**config.mk**
```make
export PLATFORM = ihp-sg13g2
export DESIGN_NAME = uart_program_loader_flat
export DESIGN_NICKNAME = d
export VERILOG_FILES = /design/src/rtl/riscv_pkg.sv /design/src/rtl/uart_program_loader_if.sv /design/src/rtl/uart_rx_byte.sv /design/src/rtl/uart_program_loader.sv /design/src/flat_wrapper.sv
export SDC_FILE = /design/constraint.sdc
export NUM_CORES = 1
export LEC_CHECK = 0
export ABC_AREA = 1
export BUFFER_PORTS_ARGS = -buffer_cell sg13g2_buf_2
export CELL_PAD_IN_SITES_DETAIL_PLACEMENT = 0
export CELL_PAD_IN_SITES_GLOBAL_PLACEMENT = 1
export CORE_MARGIN = 18
export CORE_UTILIZATION = 40
export CTS_CLUSTER_DIAMETER = 40
export DETAILED_ROUTE_END_ITERATION = 10
export PLACE_DENSITY_LB_ADDON = 0.1
export RECOVER_POWER = 100
export SLEW_MARGIN = 10
export SYNTH_ARGS = -nofsm -noshare
export SYNTH_HDL_FRONTEND = slang
export SYNTH_SLANG_ARGS = --single-unit
```
**constraint.sdc**
```tcl
create_clock -name clk -period 3.6 [get_ports clk]
set_input_delay 0.72 -clock clk [delete_from_list [all_inputs] [get_ports clk]]
set_output_delay 0.72 -clock clk [all_outputs]
set_load 0.1 [all_outputs]
```
**src/rtl/riscv_pkg.sv**
```systemverilog
// Shared loader definitions: FSM state encodings, the frame sync byte and the
// running checksum helper used by the serial program loader.
package riscv_pkg;

  typedef enum logic [1:0] {
    IDLE = 2'd0,
    LEN  = 2'd1,
    DATA = 2'd2,
    CSUM = 2'd3
  } loader_state_t;

  typedef enum logic [1:0] {
    RX_IDLE  = 2'd0,
    RX_START = 2'd1,
    RX_DATA  = 2'd2,
    RX_STOP  = 2'd3
  } rx_state_t;

  localparam logic [7:0] LOADER_SYNC_BYTE = 8'hA5;

  // Modulo-256 accumulation of one data byte into the frame checksum.
  function automatic logic [7:0] csum_add(input logic [7:0] acc, input logic [7:0] data_byte);
    return acc + data_byte;
  endfunction

endpackage

```
**src/rtl/uart_program_loader_if.sv**
```systemverilog
// Instruction-memory write port driven by the loader (master) and
// consumed by the instruction memory (slave).
interface uart_program_loader_if #(
  parameter int ADDR_W = 7
);
  logic              mem_we;
  logic [ADDR_W-1:0] mem_addr;
  logic [31:0]       mem_wdata;

  modport master (output mem_we, output mem_addr, output mem_wdata);
  modport slave  (input  mem_we, input  mem_addr, input  mem_wdata);
endinterface

```
**src/rtl/uart_rx_byte.sv**
```systemverilog
// 8N1 UART byte receiver with a 2-FF input synchroniser, mid-start glitch
// rejection and a one-cycle byte-valid / framing-error pulse.
module uart_rx_byte
  import riscv_pkg::*;
#(
  parameter int CLKS_PER_BIT = 434
) (
  input  logic       clk,
  input  logic       reset,
  input  logic       rx,
  output logic [7:0] rx_data,
  output logic       rx_valid,
  output logic       rx_frame_err
);

  localparam int CNT_W = $clog2(CLKS_PER_BIT);
  localparam logic [CNT_W-1:0] CNT_ZERO  = CNT_W'(0);
  localparam logic [CNT_W-1:0] CNT_ONE   = CNT_W'(1);
  localparam logic [CNT_W-1:0] HALF_LAST = CNT_W'(CLKS_PER_BIT / 2 - 1);
  localparam logic [CNT_W-1:0] BIT_LAST  = CNT_W'(CLKS_PER_BIT - 1);

  logic [1:0]       sync_r;
  logic             prev_r;
  rx_state_t        state_r;
  logic [CNT_W-1:0] cnt_r;
  logic [2:0]       bit_r;
  logic [7:0]       shift_r;
  logic [7:0]       data_r;
  logic             valid_r;
  logic             frame_err_r;
  logic             line_s;

  assign line_s = sync_r[1];

  // Synchroniser, bit timing and deserialisation.
  always_ff @(posedge clk) begin
    if (reset) begin
      sync_r      <= 2'b11;
      prev_r      <= 1'b1;
      state_r     <= RX_IDLE;
      cnt_r       <= CNT_ZERO;
      bit_r       <= 3'd0;
      shift_r     <= 8'h00;
      data_r      <= 8'h00;
      valid_r     <= 1'b0;
      frame_err_r <= 1'b0;
    end else begin
      sync_r      <= {sync_r[0], rx};
      prev_r      <= line_s;
      valid_r     <= 1'b0;
      frame_err_r <= 1'b0;
      case (state_r)
        RX_IDLE: begin
          if (prev_r && !line_s) begin
            state_r <= RX_START;
            cnt_r   <= CNT_ZERO;
          end
        end
        RX_START: begin
          // A line already back high at mid-start is a glitch, not a byte.
          if (cnt_r == HALF_LAST) begin
            cnt_r   <= CNT_ZERO;
            bit_r   <= 3'd0;
            state_r <= line_s ? RX_IDLE : RX_DATA;
          end else begin
            cnt_r <= cnt_r + CNT_ONE;
          end
        end
        RX_DATA: begin
          if (cnt_r == BIT_LAST) begin
            cnt_r   <= CNT_ZERO;
            shift_r <= {line_s, shift_r[7:1]};
            if (bit_r == 3'd7) begin
              state_r <= RX_STOP;
            end else begin
              bit_r <= bit_r + 3'd1;
            end
          end else begin
            cnt_r <= cnt_r + CNT_ONE;
          end
        end
        RX_STOP: begin
          if (cnt_r == BIT_LAST) begin
            cnt_r   <= CNT_ZERO;
            state_r <= RX_IDLE;
            if (line_s) begin
              valid_r <= 1'b1;
              data_r  <= shift_r;
            end else begin
              frame_err_r <= 1'b1;
            end
          end else begin
            cnt_r <= cnt_r + CNT_ONE;
          end
        end
        default: state_r <= RX_IDLE;
      endcase
    end
  end

  assign rx_data      = data_r;
  assign rx_valid     = valid_r;
  assign rx_frame_err = frame_err_r;

endmodule

```
**src/rtl/uart_program_loader.sv**
```systemverilog
// Serial boot loader: parses A5/length/data/checksum frames from the UART and
// writes little-endian words into instruction memory while holding the CPU.
module uart_program_loader
  import riscv_pkg::*;
#(
  parameter int CLKS_PER_BIT    = 434,
  parameter int INSTR_MEM_DEPTH = 128
) (
  input  logic                   clk,
  input  logic                   reset,
  input  logic                   uart_rx,
  uart_program_loader_if.master  mem_if,
  output logic                   cpu_hold,
  output logic                   load_done,
  output logic                   load_err
);

  localparam int ADDR_W = $clog2(INSTR_MEM_DEPTH);
  localparam logic [8:0] DEPTH_LIMIT = 9'(INSTR_MEM_DEPTH);

  logic [7:0]        rx_data_s;
  logic              rx_valid_s;
  logic              rx_frame_err_s;

  loader_state_t     state_r;
  logic [7:0]        len_r;
  logic [7:0]        word_cnt_r;
  logic [1:0]        byte_idx_r;
  logic [23:0]       word_r;
  logic [7:0]        csum_r;
  logic              mem_we_r;
  logic [ADDR_W-1:0] mem_addr_r;
  logic [31:0]       mem_wdata_r;
  logic              cpu_hold_r;
  logic              load_done_r;
  logic              load_err_r;

  uart_rx_byte #(
    .CLKS_PER_BIT (CLKS_PER_BIT)
  ) u_rx (
    .clk          (clk),
    .reset        (reset),
    .rx           (uart_rx),
    .rx_data      (rx_data_s),
    .rx_valid     (rx_valid_s),
    .rx_frame_err (rx_frame_err_s)
  );

  // Loader FSM with word assembly, address counter and checksum.
  always_ff @(posedge clk) begin
    if (reset) begin
      state_r     <= IDLE;
      len_r       <= 8'd0;
      word_cnt_r  <= 8'd0;
      byte_idx_r  <= 2'd0;
      word_r      <= 24'd0;
      csum_r      <= 8'd0;
      mem_we_r    <= 1'b0;
      mem_addr_r  <= {ADDR_W{1'b0}};
      mem_wdata_r <= 32'd0;
      cpu_hold_r  <= 1'b0;
      load_done_r <= 1'b0;
      load_err_r  <= 1'b0;
    end else begin
      mem_we_r    <= 1'b0;
      load_done_r <= 1'b0;
      load_err_r  <= 1'b0;
      case (state_r)
        IDLE: begin
          if (rx_valid_s && (rx_data_s == LOADER_SYNC_BYTE)) begin
            state_r    <= LEN;
            cpu_hold_r <= 1'b1;
          end
        end
        LEN: begin
          if (rx_frame_err_s) begin
            load_err_r <= 1'b1;
            cpu_hold_r <= 1'b0;
            state_r    <= IDLE;
          end else if (rx_valid_s) begin
            if ((rx_data_s == 8'd0) || ({1'b0, rx_data_s} > DEPTH_LIMIT)) begin
              load_err_r <= 1'b1;
              cpu_hold_r <= 1'b0;
              state_r    <= IDLE;
            end else begin
              len_r      <= rx_data_s;
              word_cnt_r <= 8'd0;
              byte_idx_r <= 2'd0;
              csum_r     <= 8'd0;
              state_r    <= DATA;
            end
          end
        end
        DATA: begin
          if (rx_frame_err_s) begin
            load_err_r <= 1'b1;
            cpu_hold_r <= 1'b0;
            state_r    <= IDLE;
          end else if (rx_valid_s) begin
            // Bytes shift in from the top, so byte k lands at [8k+7:8k] once the word is complete.
            csum_r     <= csum_add(csum_r, rx_data_s);
            byte_idx_r <= byte_idx_r + 2'd1;
            if (byte_idx_r == 2'd3) begin
              mem_we_r    <= 1'b1;
              mem_addr_r  <= word_cnt_r[ADDR_W-1:0];
              mem_wdata_r <= {rx_data_s, word_r};
              word_cnt_r  <= word_cnt_r + 8'd1;
              if (word_cnt_r == (len_r - 8'd1)) begin
                state_r <= CSUM;
              end
            end else begin
              word_r <= {rx_data_s, word_r[23:8]};
            end
          end
        end
        CSUM: begin
          if (rx_frame_err_s) begin
            load_err_r <= 1'b1;
            cpu_hold_r <= 1'b0;
            state_r    <= IDLE;
          end else if (rx_valid_s) begin
            load_done_r <= (rx_data_s == csum_r);
            load_err_r  <= (rx_data_s != csum_r);
            cpu_hold_r  <= 1'b0;
            state_r     <= IDLE;
          end
        end
        default: begin
          cpu_hold_r <= 1'b0;
          state_r    <= IDLE;
        end
      endcase
    end
  end

  assign mem_if.mem_we    = mem_we_r;
  assign mem_if.mem_addr  = mem_addr_r;
  assign mem_if.mem_wdata = mem_wdata_r;
  assign cpu_hold         = cpu_hold_r;
  assign load_done        = load_done_r;
  assign load_err         = load_err_r;

endmodule

```
**src/flat_wrapper.sv**
```systemverilog
// flat-port wrapper written by rule: the top's interface ports become plain ports
module uart_program_loader_flat import riscv_pkg::*;
#(
  parameter int CLKS_PER_BIT    = 434,
  parameter int INSTR_MEM_DEPTH = 128
)
  (clk, reset, uart_rx, cpu_hold, load_done, load_err, mem_if_mem_we, mem_if_mem_addr, mem_if_mem_wdata);
  uart_program_loader_if #(.ADDR_W((7))) mem_if_i ();
  input  logic clk;
  input  logic reset;
  input  logic uart_rx;
  output logic cpu_hold;
  output logic load_done;
  output logic load_err;
  output wire logic [$bits(mem_if_i.mem_we)-1:0] mem_if_mem_we;
  output wire logic [$bits(mem_if_i.mem_addr)-1:0] mem_if_mem_addr;
  output wire logic [$bits(mem_if_i.mem_wdata)-1:0] mem_if_mem_wdata;
  assign mem_if_mem_we = mem_if_i.mem_we;
  assign mem_if_mem_addr = mem_if_i.mem_addr;
  assign mem_if_mem_wdata = mem_if_i.mem_wdata;
  uart_program_loader #(.CLKS_PER_BIT(CLKS_PER_BIT), .INSTR_MEM_DEPTH(INSTR_MEM_DEPTH)) u_core (.clk(clk), .reset(reset), .uart_rx(uart_rx), .mem_if(mem_if_i), .cpu_hold(cpu_hold), .load_done(load_done), .load_err(load_err));
endmodule
```
Word level (Yosys, flattened, before mapping)
Cells that the tools add are included.
{"block": "totals", "reg_bits": 130, "output_inout_bits": 43, "inputBits": 3, "elab_cells": 154}
{"block": "op_classes", "add_sub_neg": 6, "reduce_logical": 24, "bitwise_logic": 8, "n_eq_ne": 34, "n_lt_le_gt_ge": 1, "mux": 60}
{"operator": "two-way mux 8 bit", "n": 8}
{"operator": "two-way mux 2 bit", "n": 21}
{"operator": "case mux 8 bit (2 select lines)", "n": 2}
{"operator": "two-way mux 9 bit", "n": 3}
{"operator": "case mux 9 bit (3 select lines)", "n": 1}
{"operator": "!= test 2 bit, second input constant", "n": 12}
{"operator": "== test 8 bit", "n": 2}
{"operator": "two-way mux 1 bit", "n": 16}
{"operator": "case mux 2 bit (4 select lines)", "n": 2}
{"operator": "AND reduction 4 bit", "n": 4}
{"operator": "AND reduction 6 bit", "n": 2}
{"operator": "== test 2 bit, second input constant", "n": 5}
{"operator": "AND reduction 5 bit", "n": 2}
{"operator": "adder 9 x 1 -> 9 bit, second input constant", "n": 1}
{"operator": "== test 9 x 8 -> 1 bit, second input constant", "n": 1}
{"operator": "== test 9 bit, second input constant", "n": 1}
{"operator": "two-way mux 3 bit", "n": 3}
{"operator": "!= test 3 x 2 -> 1 bit, second input constant", "n": 3}
{"operator": "!= test 3 bit, second input constant", "n": 3}
{"operator": "adder 8 x 1 -> 8 bit, second input constant", "n": 1}
{"operator": "adder 8 bit", "n": 1}
{"operator": "== test 8 bit, second input constant", "n": 1}
{"operator": "greater-than comparator 8 bit, second input constant", "n": 1}
{"operator": "logical NOT 8 bit", "n": 1}
{"operator": "other kinds (23)", "n": 36}

Depth between registers and ports, before layout
Gate-level depths: netlist (run 1).
{"block": "logic_depth", "depth_word": 7, "mapped_depth": 16, "mapped_depth_nobuf": 15}

Modules after synthesis
A second synthesis (run 1) with hierarchy kept.
{"block": "unflattened", "cells_unflattened": 701, "area_unflattened_um2": 11303.7}
{"module": "uart_program_loader", "cells_per_inst": 508, "area_per_inst_um2": 8230.1, "n_inst": 1, "seq_area_each_um2": 4653.9}
{"module": "uart_rx_byte", "cells_per_inst": 193, "area_per_inst_um2": 3073.6, "n_inst": 1, "seq_area_each_um2": 1714.6}

Worst setup path before layout (run 1)
Ideal clock, no wire load.
{"block": "synth_path", "kind": "input -> register", "from": "in reset", "to": "reg u_core.mem_addr_r[1] (netlist: u_core.mem_if.mem_addr[1])", "setup_ns": 0.126, "n_path_buf": 3, "setup_slack_ns": 2.099, "required_ns": 3.474, "arrival_ns": 1.376, "path_stages": 6, "cell_sequence": "buf_1 > inv_2 > buf_1 > buf_1 > o21ai_1 > a21oi_1"}
{"item": "start: declaration", "line": "flat_wrapper.sv:10", "text": "input logic reset;"}
{"item": "end signal: assignment", "line": "uart_program_loader.sv:59", "text": "mem_addr_r <= {ADDR_W{1'b0}};"}
{"item": "end signal: assignment", "line": "uart_program_loader.sv:105", "text": "mem_addr_r <= word_cnt_r[ADDR_W-1:0];"}
{"item": "end: declaration", "line": "uart_program_loader.sv:32", "text": "logic [ADDR_W-1:0] mem_addr_r;"}

Worst setup path after layout (run 1)
{"block": "layout_path", "from": "reg u_core.state_r[1]", "to": "reg u_core.mem_addr_r[4] (netlist: u_core.mem_if.mem_addr[4])"}
{"block": "layout_via", "elab_chain_len": 2}
{"item": "start: declaration", "line": "uart_program_loader.sv:25", "text": "loader_state_t state_r;"}
{"item": "start signal: assignment", "line": "uart_program_loader.sv:52", "text": "state_r <= IDLE;"}
{"item": "start signal: assignment", "line": "uart_program_loader.sv:71", "text": "state_r <= LEN;"}
{"item": "start signal: assignment", "line": "uart_program_loader.sv:79", "text": "state_r <= IDLE;"}
{"item": "== test 2 bit", "line": "uart_program_loader.sv:68", "text": "case (state_r)"}
{"item": "AND reduction 4 bit (no source line)"}
No other way between the ends.
A chain may end at the register's enable or synchronous reset.

==> results.cfg, run 1 <==
[outcome]
status = complete, but fails checks
violations = max-fanout violations

[global_route]
antenna_found_initial = 0
grt_max_degree = 17
grt_pass1_wl_microns = 30610
grt_pass1_vias = 4936
grt.total_usage_pct = 6.326
overflow = 0

[timing]
drv_fanout = 1
grt_setup_unrepaired = false
setup_violations = 0
finalSetupTns_ns = 0
skew_ns = 0.004689
maxSlewViolCount = 0
fmax_ghz = 0.4967
max-slew-margin-rel_pct = 82.66
worst_pin_slew_ns = 0.4347
hold_viol = 0
fin_crit_sh_pct = 55.93
layout_min_cycle_time_ns = 2.013

[worst_setup_path]
path_buf_inv = 6
critPathLaunchType = flip-flop
worstPathArrival_ns = 2.25
critPathSlowestCell = nand2_1
crit_fanout = 8
cp_num_cells = 11
endpoint_kind = flip-flop
critPathTopFamily = buffers and inverters
required_ns = 3.83
worstPathCellList = inv_1 > nor2_1 > inv_1 > nor2_1 > nand2_1 > inv_1 > buf_1 > buf_1 > buf_1 > o21ai_1 > a21oi_1
reg2reg_depth = 11
worstSetupPathType = flip-flop to flip-flop
max_stage_delay_ns = 0.26

[synthesis]
synthTopCellsByArea = dfrbpq_1 57%, o21ai_1 9.2%, a21oi_1 8.9%
yosysSeqAreaShare_pct = 57.18
synth-compound-area-share_pct = 18.78
synth.largest_area_cell = dfrbpq_1
synth_top_area_share_pct = 57.18
yosys-top-cells-count = 130 x dfrbpq_1, 113 x o21ai_1, 109 x a21oi_1, 89 x inv_1, 63 x nand2_1
syn_inst = 693
syn-mean-instance-area_sq_um = 16.07
muxShareOfSynthArea_pct = 0
synth_comb_area_leader = compound AO/OA/AOI/OAI gates
synth-xor-area-share_pct = 2.085
yosysMostFrequentCell = dfrbpq_1
ys_types = 28
synth_area_sq_um = 11140
ys_warn_count = 1
synth-seq-cells = 130
ys.flop_type = dfrbpq_1
synthSimpleGateAreaFrac_pct = 13.89

[cells_and_area]
seq_area_sq_um = 6369
finalInstanceArea_sq_um = 13790
multi_input_area_sq_um = 3839
fin_nets = 921
drive_above_1_share_pct = 6.209
fill_cells = 1597
area_growth_pct = 23.78
stdcell_count = 918
diodes = 0

[cts]
cts.sinks = 130
postCtsSetupBuffers = 0
insertion_delay_ns = 0.36
cts_resized = 0
cts_root_buf = buf_8
hold_buffers = 0
cts_tree = done
h-tree-depth = 5
cts_max_path_buffers = 3
path_clk_slew_ns = 0.02
cts_buffers = 49

[die]
dieArea_sq_um = 41160
n_tap_cell = 0
fp.dieW_microns = 202.9
io_pins = 46
num_rows = 43
initial_core_util_pct = 41.14
die_y_microns = 202.9
coreArea_sq_um = 27070

[placement]
gp_congestion = 0.4707
portBuffers = 45
placed_cell_area_sq_um = 12390
dp_hpwl_microns = 14310
placed_cells = 867

[drt]
routed_via_density = 5.371
ant_nets = 0
routed_wl_microns = 18900
vias = 4931
drtIter0Drc = 223
drt_pass1_iterations = 4
drc = 0
wl_per_cell_microns = 20.59

[power_and_ir_drop]
ir_drop_mv = 5.193
power.density_nw_per_um2 = 291.6
power_leakage_nw = 892.5

[run]
maxCapViolations = 0

[hold_path]
hold_class = flip-flop to flip-flop
hold_path_depth = 1
report_power, final:
| part | internal (mW) | switching, mW |
|---|---|---|
| registers | 1.99 | 0.0147 |
| logic | 0.0494 | 0.129 |
| clock network | 1.32 | 0.523 |
| total | 3.35 | 0.666 |
worst reg2reg max path, delay by kind of cell (launching register included):
kind | cells | stage delay (ns)
AND/OR/NAND/NOR | 3 | 0.54
AO/OA/AOI/OAI | 2 | 0.15
buffers and inverters | 6 | 0.98
flip-flops | 1 | 0.22
stage by stage:
step	worst slack (ns)	hold slack, ns	utilization [%]	total power [mW]
2_1_floorplan	2.099	0.2526	-	2.155
3_3_place_gp	1.720	0.2625	45.76	2.195
3_5_place_dp	1.643	0.2629	45.76	2.196
4_1_cts	1.656	0.2699	51.36	4.048
5_1_grt	1.344	0.2898	50.93	4.148
6_report	1.587	0.2688	50.93	4.020
per-layer routing:
layer | wire (microns) | track usage, % | vias to the layer above
Metal1 | - | - | 2713
Metal2 | 10480 | 15.87 | 2130
Metal3 | 8034 | 10.08 | 88
Metal4 | 384 | 0 | 0
Metal5 | 0 | 0 | -
kinds of logic (layout without fill, tap and decap cells):
logic type             Yosys count  count (layout)
XOR/XNOR                        16              16
buffers and inverters          132             228
flip-flops                     130             130
AO/OA/AOI/OAI                  228             228
other                            1             130
AND/OR/NAND/NOR                186             186
cells in the final DEF, fill, tap and decap left out, drive strengths merged:
cell type / Yosys / final
tiehi: 1 / 130
dfrbpq: 130 / 130
xnor2: 9 / 9
nand4: 4 / 4
nor4: 6 / 6
a21o: 3 / 3
inv: 91 / 93
nor2: 48 / 48
nand3: 17 / 17
buf: 41 / 135
nor2b: 6 / 6
nand2: 71 / 71
and2: 8 / 8
a21oi: 109 / 109
a22oi: 1 / 1
o21ai: 113 / 113
nand2b: 8 / 8
xor2: 7 / 7
nor3: 18 / 18
a221oi: 2 / 2
state kept, by name (all words and copies together), names as in the netlist, 2 cells and up:
name	count
u_core.byte_idx_r	2
u_core.csum_r	8
u_core.mem_if.mem_addr	7
u_core.u_rx.sync_r	2
u_core.u_rx.rx_data	8
u_core.u_rx.state_r	2
u_core.u_rx.bit_r	3
u_core.mem_if.mem_wdata	32
u_core.u_rx.cnt_r	9
u_core.u_rx.shift_r	8
u_core.word_r	24
u_core.state_r	2
u_core.len_r	8
u_core.word_cnt_r	8
final cells by class:
cell class | instances | share of cell area (%)
Sequential cell | 130 | 46.19
Multi-Input combinational cell | 430 | 27.85
Clock buffer | 49 | 10.91
Tie cell | 130 | 6.843
Timing Repair Buffer | 86 | 4.540
Inverter | 91 | 3.593
Clock inverter | 2 | 0.07896
path summary, 6_finish.rpt:
path / startpoint / to / slack (ns)
hold / removal: u_core.u_rx.sync_r[0] / u_core.u_rx.sync_r[1] / 0.27
setup reg to reg: u_core.state_r[1] / u_core.mem_if.mem_addr[4] / 1.59
hold reg to reg: u_core.u_rx.sync_r[0] / u_core.u_rx.sync_r[1] / 0.27
setup / recovery: u_core.state_r[1] / u_core.mem_if.mem_addr[4] / 1.59
Note: power is estimated with default switching activity, not from simulation.
==> inputs of run 2 (changes only) <==
- ABC_AREA: 1 -> 0
- clock period: 3.6 -> 1.7 ns (I/O delays scaled with it)
==> results.cfg, run 2 <==
[outcome]
violations = max-fanout violations
status = complete, but fails checks

[synthesis]
ys_warn_count = 1
ys.flop_type = dfrbpq_1
synth_top_area_share_pct = 52.85
synth.largest_area_cell = dfrbpq_1
yosys-top-cells-count = 190 x nand2_1, 130 x dfrbpq_1, 116 x a21oi_1, 35 x nor2_1, 33 x buf_1
yosysSeqAreaShare_pct = 52.85
syn-mean-instance-area_sq_um = 15.98
yosysMostFrequentCell = nand2_1
synth_area_sq_um = 12050
syn_inst = 754
synthTopCellsByArea = dfrbpq_1 53%, nand2_1 11%, a21oi_1 8.7%
synth-seq-cells = 130
ys_types = 38

[cts]
hold_buffers = 0
cts_root_buf = buf_8
path_clk_slew_ns = 0.02
cts.sinks = 130
insertion_delay_ns = 0.37
cts_max_path_buffers = 3
cts_resized = 0
cts_tree = done
postCtsSetupBuffers = 0
h-tree-depth = 5
cts_buffers = 49

[power_and_ir_drop]
power_leakage_nw = 987.8
ir_drop_mv = 17.44
power.density_nw_per_um2 = 558.9

[drt]
dr_wl_metal3_microns = 9418
vias = 5518
wl_per_cell_microns = 22.52
drtIter0Drc = 286
drt_pass1_iterations = 4
drc = 0
ant_nets = 0
drt-metal2-wl_microns = 12400
routed_wl_microns = 22300
route.metal4.wl_microns = 469
routed_via_density = 5.574

[global_route]
grt_max_degree = 17
grt_pass1_vias = 5680
grt.total_usage_pct = 6.960
overflow = 0
antenna_found_initial = 0
grt_pass1_wl_microns = 35950

[timing]
setup_violations = 0
max-slew-margin-rel_pct = 82.57
hold_slack_ns = 0.1344
worst_pin_slew_ns = 0.4371
fin_crit_sh_pct = 89.83
hold_viol = 0
fmax_ghz = 0.6548
drv_fanout = 1
layout_min_cycle_time_ns = 1.527
skew_ns = 0.006207
finalSetupTns_ns = 0
grt_setup_unrepaired = false
maxSlewViolCount = 0
setup_ws_ns = 0.1729

[die]
coreArea_sq_um = 29470
n_tap_cell = 0
fp.dieW_microns = 209.6
die_y_microns = 209.6
num_rows = 45
initial_core_util_pct = 40.89
io_pins = 46
dieArea_sq_um = 43920

[worst_setup_path]
worstPathArrival_ns = 1.78
endpoint_kind = flip-flop
regToRegStartpoint = u_core.u_rx.rx_data[0]
required_ns = 1.95
critPathLaunchType = flip-flop
worstSetupPathType = flip-flop to flip-flop
crit_fanout = 6
startpoint = u_core.u_rx.rx_data[0]

[run]
maxCapViolations = 0

[cells_and_area]
layout_common_cells = 190 x nand2_1, 130 x dfrbpq_1, 130 x tiehi, 116 x a21oi_1, 110 x buf_1
area_growth_pct = 22.37
mostFrequentLayoutCell = nand2_1
post-route-util_pct = 50.03
diodes = 0
stdcell_count = 990
fin_nets = 993
fill_cells = 1725
drive_above_1_share_pct = 6.566
largest_reg_flops = 32

[hold_path]
hold_class = input port to flip-flop
min_from = uart_rx

[placement]
dp_slack_ns = 0.09276
placed_cells = 938
gp_congestion = 0.4708
portBuffers = 45
dp_hpwl_microns = 17080
==> run 2: layout make-up <==
type	instances	area [sq um]	share of cell area (%)
timing repair buffer	117	867.3	5.881
sequential	130	6369	43.18
tie	130	943.5	6.398
clock inverter	2	10.89	0.07382
clock buffer	49	1504	10.20
inverter	19	108.9	0.7382
multi-input combinational	543	4944	33.53
==> run 2: logic make-up after synthesis <==
kind of cell | Yosys count | share of synthesized area [%]
other | 1 | 0.06022
AOI/OAI and AO/OA | 165 | 12.96
and+or+nand+nor | 342 | 23.40
DFF | 130 | 52.85
buffers and inverters | 80 | 6.038
xor gates and xnor gates | 24 | 2.891
muxes | 12 | 1.807
==> run 2: report_power, final <==
part | total (mW) | internal, mW | switching, mW
clock network | 3.93 | 2.79 | 1.14
logic | 0.146 | 0.0330 | 0.113
registers | 4.17 | 4.16 | 0.00864
total | 8.24 | 6.98 | 1.26
==> run 2: worst paths after layout <==
path / to / slack [ns] / cells past startpoint
worst min-delay path: u_core.u_rx.sync_r[0] / 0.13 / 2
worst max register to register: u_core.csum_r[7] / 0.17 / 8
worst min register to register: u_core.u_rx.sync_r[1] / 0.28 / 1
worst max-delay path: u_core.csum_r[7] / 0.17 / 8
==> run 2: through the flow <==
step	power (mW)	cell area, sq um
final	8.242	14750
after global routing	8.478	14750
after CTS	8.294	14850
after detailed placement	4.344	13330
after global placement	4.343	13330
after floorplan	4.315	12990
==> run 2: per-layer routing <==
| metal | global-route usage (%) | share of wire [%] |
|---|---|---|
| Metal5 | 0 | 0.022 |
| Metal3 | 10.65 | 42 |
| Metal4 | 0.2101 | 2.1 |
| Metal2 | 17.82 | 56 |
==> run 2: critical path, stage by stage, from the launching register on <==
cell and delay (ns):
dfrbpq_1 0.23, a22oi_1 0.11, o21ai_1 0.23, a21oi_1 0.15
a221oi_1 0.17, buf_2 0.13, a21o_2 0.11, a22oi_1 0.07
or4_1 0.20
==> inputs of run 3 (changes only) <==
- CORE_UTILIZATION: 40 -> 44
==> results.cfg, run 3 (synthesized netlist as in run 2, its figures left out) <==
[outcome]
status = complete, but fails checks
violations = max-fanout violations

[cts]
cts_buffers = 49
cts.sinks = 130
cts_max_path_buffers = 3
h-tree-depth = 5
insertion_delay_ns = 0.37
cts_tree = done
hold_buffers = 0
cts_root_buf = buf_8
path_clk_slew_ns = 0.03

[drt]
drt_pass1_iterations = 4
route.metal4.wl_microns = 357
drtIter0Drc = 324
routed_via_density = 5.524
dr_wl_metal3_microns = 9574
highest_layer = Metal4
routed_wl_microns = 21880
drc = 0
ant_nets = 0
wl_per_cell_microns = 21.99
vias = 5496
drt-metal2-wl_microns = 11950

[cells_and_area]
area_growth_pct = 22.55
layout_common_cells = 191 x nand2_1, 130 x dfrbpq_1, 130 x tiehi, 120 x buf_1, 116 x a21oi_1
finalInstanceArea_sq_um = 14770
fin_nets = 998
seq_area_sq_um = 6369
diodes = 0
fill_cells = 1561
multi_input_area_sq_um = 4944
mostFrequentLayoutCell = nand2_1
post-route-util_pct = 55.03
drive_above_1_share_pct = 6.030
largest_reg_flops = 32

[worst_setup_path]
max_stage_delay_ns = 0.24
rrSetupSlack_ns = 0.18
endpoint_kind = flip-flop
critPathSlowestCell = nor3_1
startpoint = u_core.u_rx.rx_data[0]
worstSetupPathType = flip-flop to flip-flop
required_ns = 1.94
regToRegStartpoint = u_core.u_rx.rx_data[0]
path_buf_inv = 2
crit_fanout = 7
crit_top_cell = buf_1
reg2reg_depth = 9
critPathTopFamily = compound AO/OA/AOI/OAI gates
rr_endpoint = u_core.byte_idx_r[1]
worstPathArrival_ns = 1.77
cp_num_cells = 9
worstPathCellList = nor3_1 > a21o_1 > nand4_1 > a21oi_1 > buf_1 > buf_1 > o21ai_1 > a22oi_1 > nor2_1
critPathCapture = u_core.byte_idx_r[1]
critPathLaunchType = flip-flop

[global_route]
grt_max_degree = 17
grt_pass1_vias = 5674
antenna_found_initial = 0
grt_pass1_wl_microns = 35250
overflow = 0
grt.total_usage_pct = 7.489

[timing]
maxSlewViolCount = 0
worst_pin_slew_ns = 0.4326
grt_setup_unrepaired = false
setup_ws_ns = 0.1765
finalSetupTns_ns = 0
layout_min_cycle_time_ns = 1.523
fmax_ghz = 0.6564
hold_viol = 0
setup_violations = 0
skew_ns = 0.005940
drv_fanout = 1
fin_crit_sh_pct = 89.61
max-slew-margin-rel_pct = 82.75

[power_and_ir_drop]
power_mw = 8.208
ir_drop_mv = 6.283
power_leakage_nw = 815.0
power.density_nw_per_um2 = 555.8

[die]
n_tap_cell = 0
dieArea_sq_um = 40600
coreArea_sq_um = 26840
initial_core_util_pct = 44.90
fp.dieW_microns = 201.5
die_y_microns = 201.5
io_pins = 46
num_rows = 43

[hold_path]
hold_class = input port to flip-flop
hold_path_depth = 2

[placement]
placed_cell_area_sq_um = 13330
gp_congestion = 0.4467
portBuffers = 45
dp_hpwl_microns = 16850
dp_slack_ns = 0.08169

[run]
maxCapViolations = 0
[run 3: cell types whose count changed in the layout (fill, tap and decap cells not counted)]
cell | before | now
nor2_1 | 36 | 35
buf_4 | 1 | 0
nand2_1 | 190 | 191
nor2_2 | 1 | 2
buf_1 | 110 | 120
buf_2 | 6 | 2
nand2_2 | 2 | 1
[run 3: timing repair]
item | CTS | global route
setup endpoints to repair | 0 | 2
setup buffers | 0 | 1
resized for setup | 0 | 0
[run 3: final cells by class]
| cell class | count | share of cell area [%] |
|---|---|---|
| clock buffer | 49 | 10.18 |
| clock inverter | 2 | 0.07371 |
| inverter | 19 | 0.7371 |
| multi-input combinational | 543 | 33.48 |
| sequential | 130 | 43.12 |
| tie | 130 | 6.388 |
| timing repair buffer | 122 | 6.020 |
[run 3: worst min path at each step]
stage / from / to / slack, ns
after detailed placement: u_core.u_rx.sync_r[0] / u_core.u_rx.sync_r[1] / 0.27
after floorplan: u_core.u_rx.sync_r[0] / u_core.u_rx.sync_r[1] / 0.27
after global routing: uart_rx / u_core.u_rx.sync_r[0] / 0.11
final: uart_rx / u_core.u_rx.sync_r[0] / 0.14
after CTS: uart_rx / u_core.u_rx.sync_r[0] / 0.12
after global placement: u_core.u_rx.sync_r[0] / u_core.u_rx.sync_r[1] / 0.27
[run 3: power by group]
part | internal (mW) | switching [mW]
registers | 4.16 | 0.00872
logic | 0.0314 | 0.112
clock network | 2.79 | 1.11
[run 3: per-stage QoR]
step,std cells,hold WS (ns)
CTS,994,0.1203
global route,995,0.1130
detailed placement,943,0.2731
finish,995,0.1354
floorplan,883,0.2665
global placement,943,0.2736
[run 3: metal layers]
layer | vias to the layer above | track usage, %
Metal1 | 2976 | -
Metal2 | 2444 | 18.57
Metal3 | 76 | 11.95
Metal4 | 0 | 0.1324
Metal5 | - | 0
[run 3: worst register-to-register path: stages, from the launching register on]
cell,delay (ns)
dfrbpq_1,0.22
nor3_1,0.24
a21o_1,0.18
nand4_1,0.12
a21oi_1,0.12
buf_1,0.13
buf_1,0.17
o21ai_1,0.07
a22oi_1,0.11
nor2_1,0.05
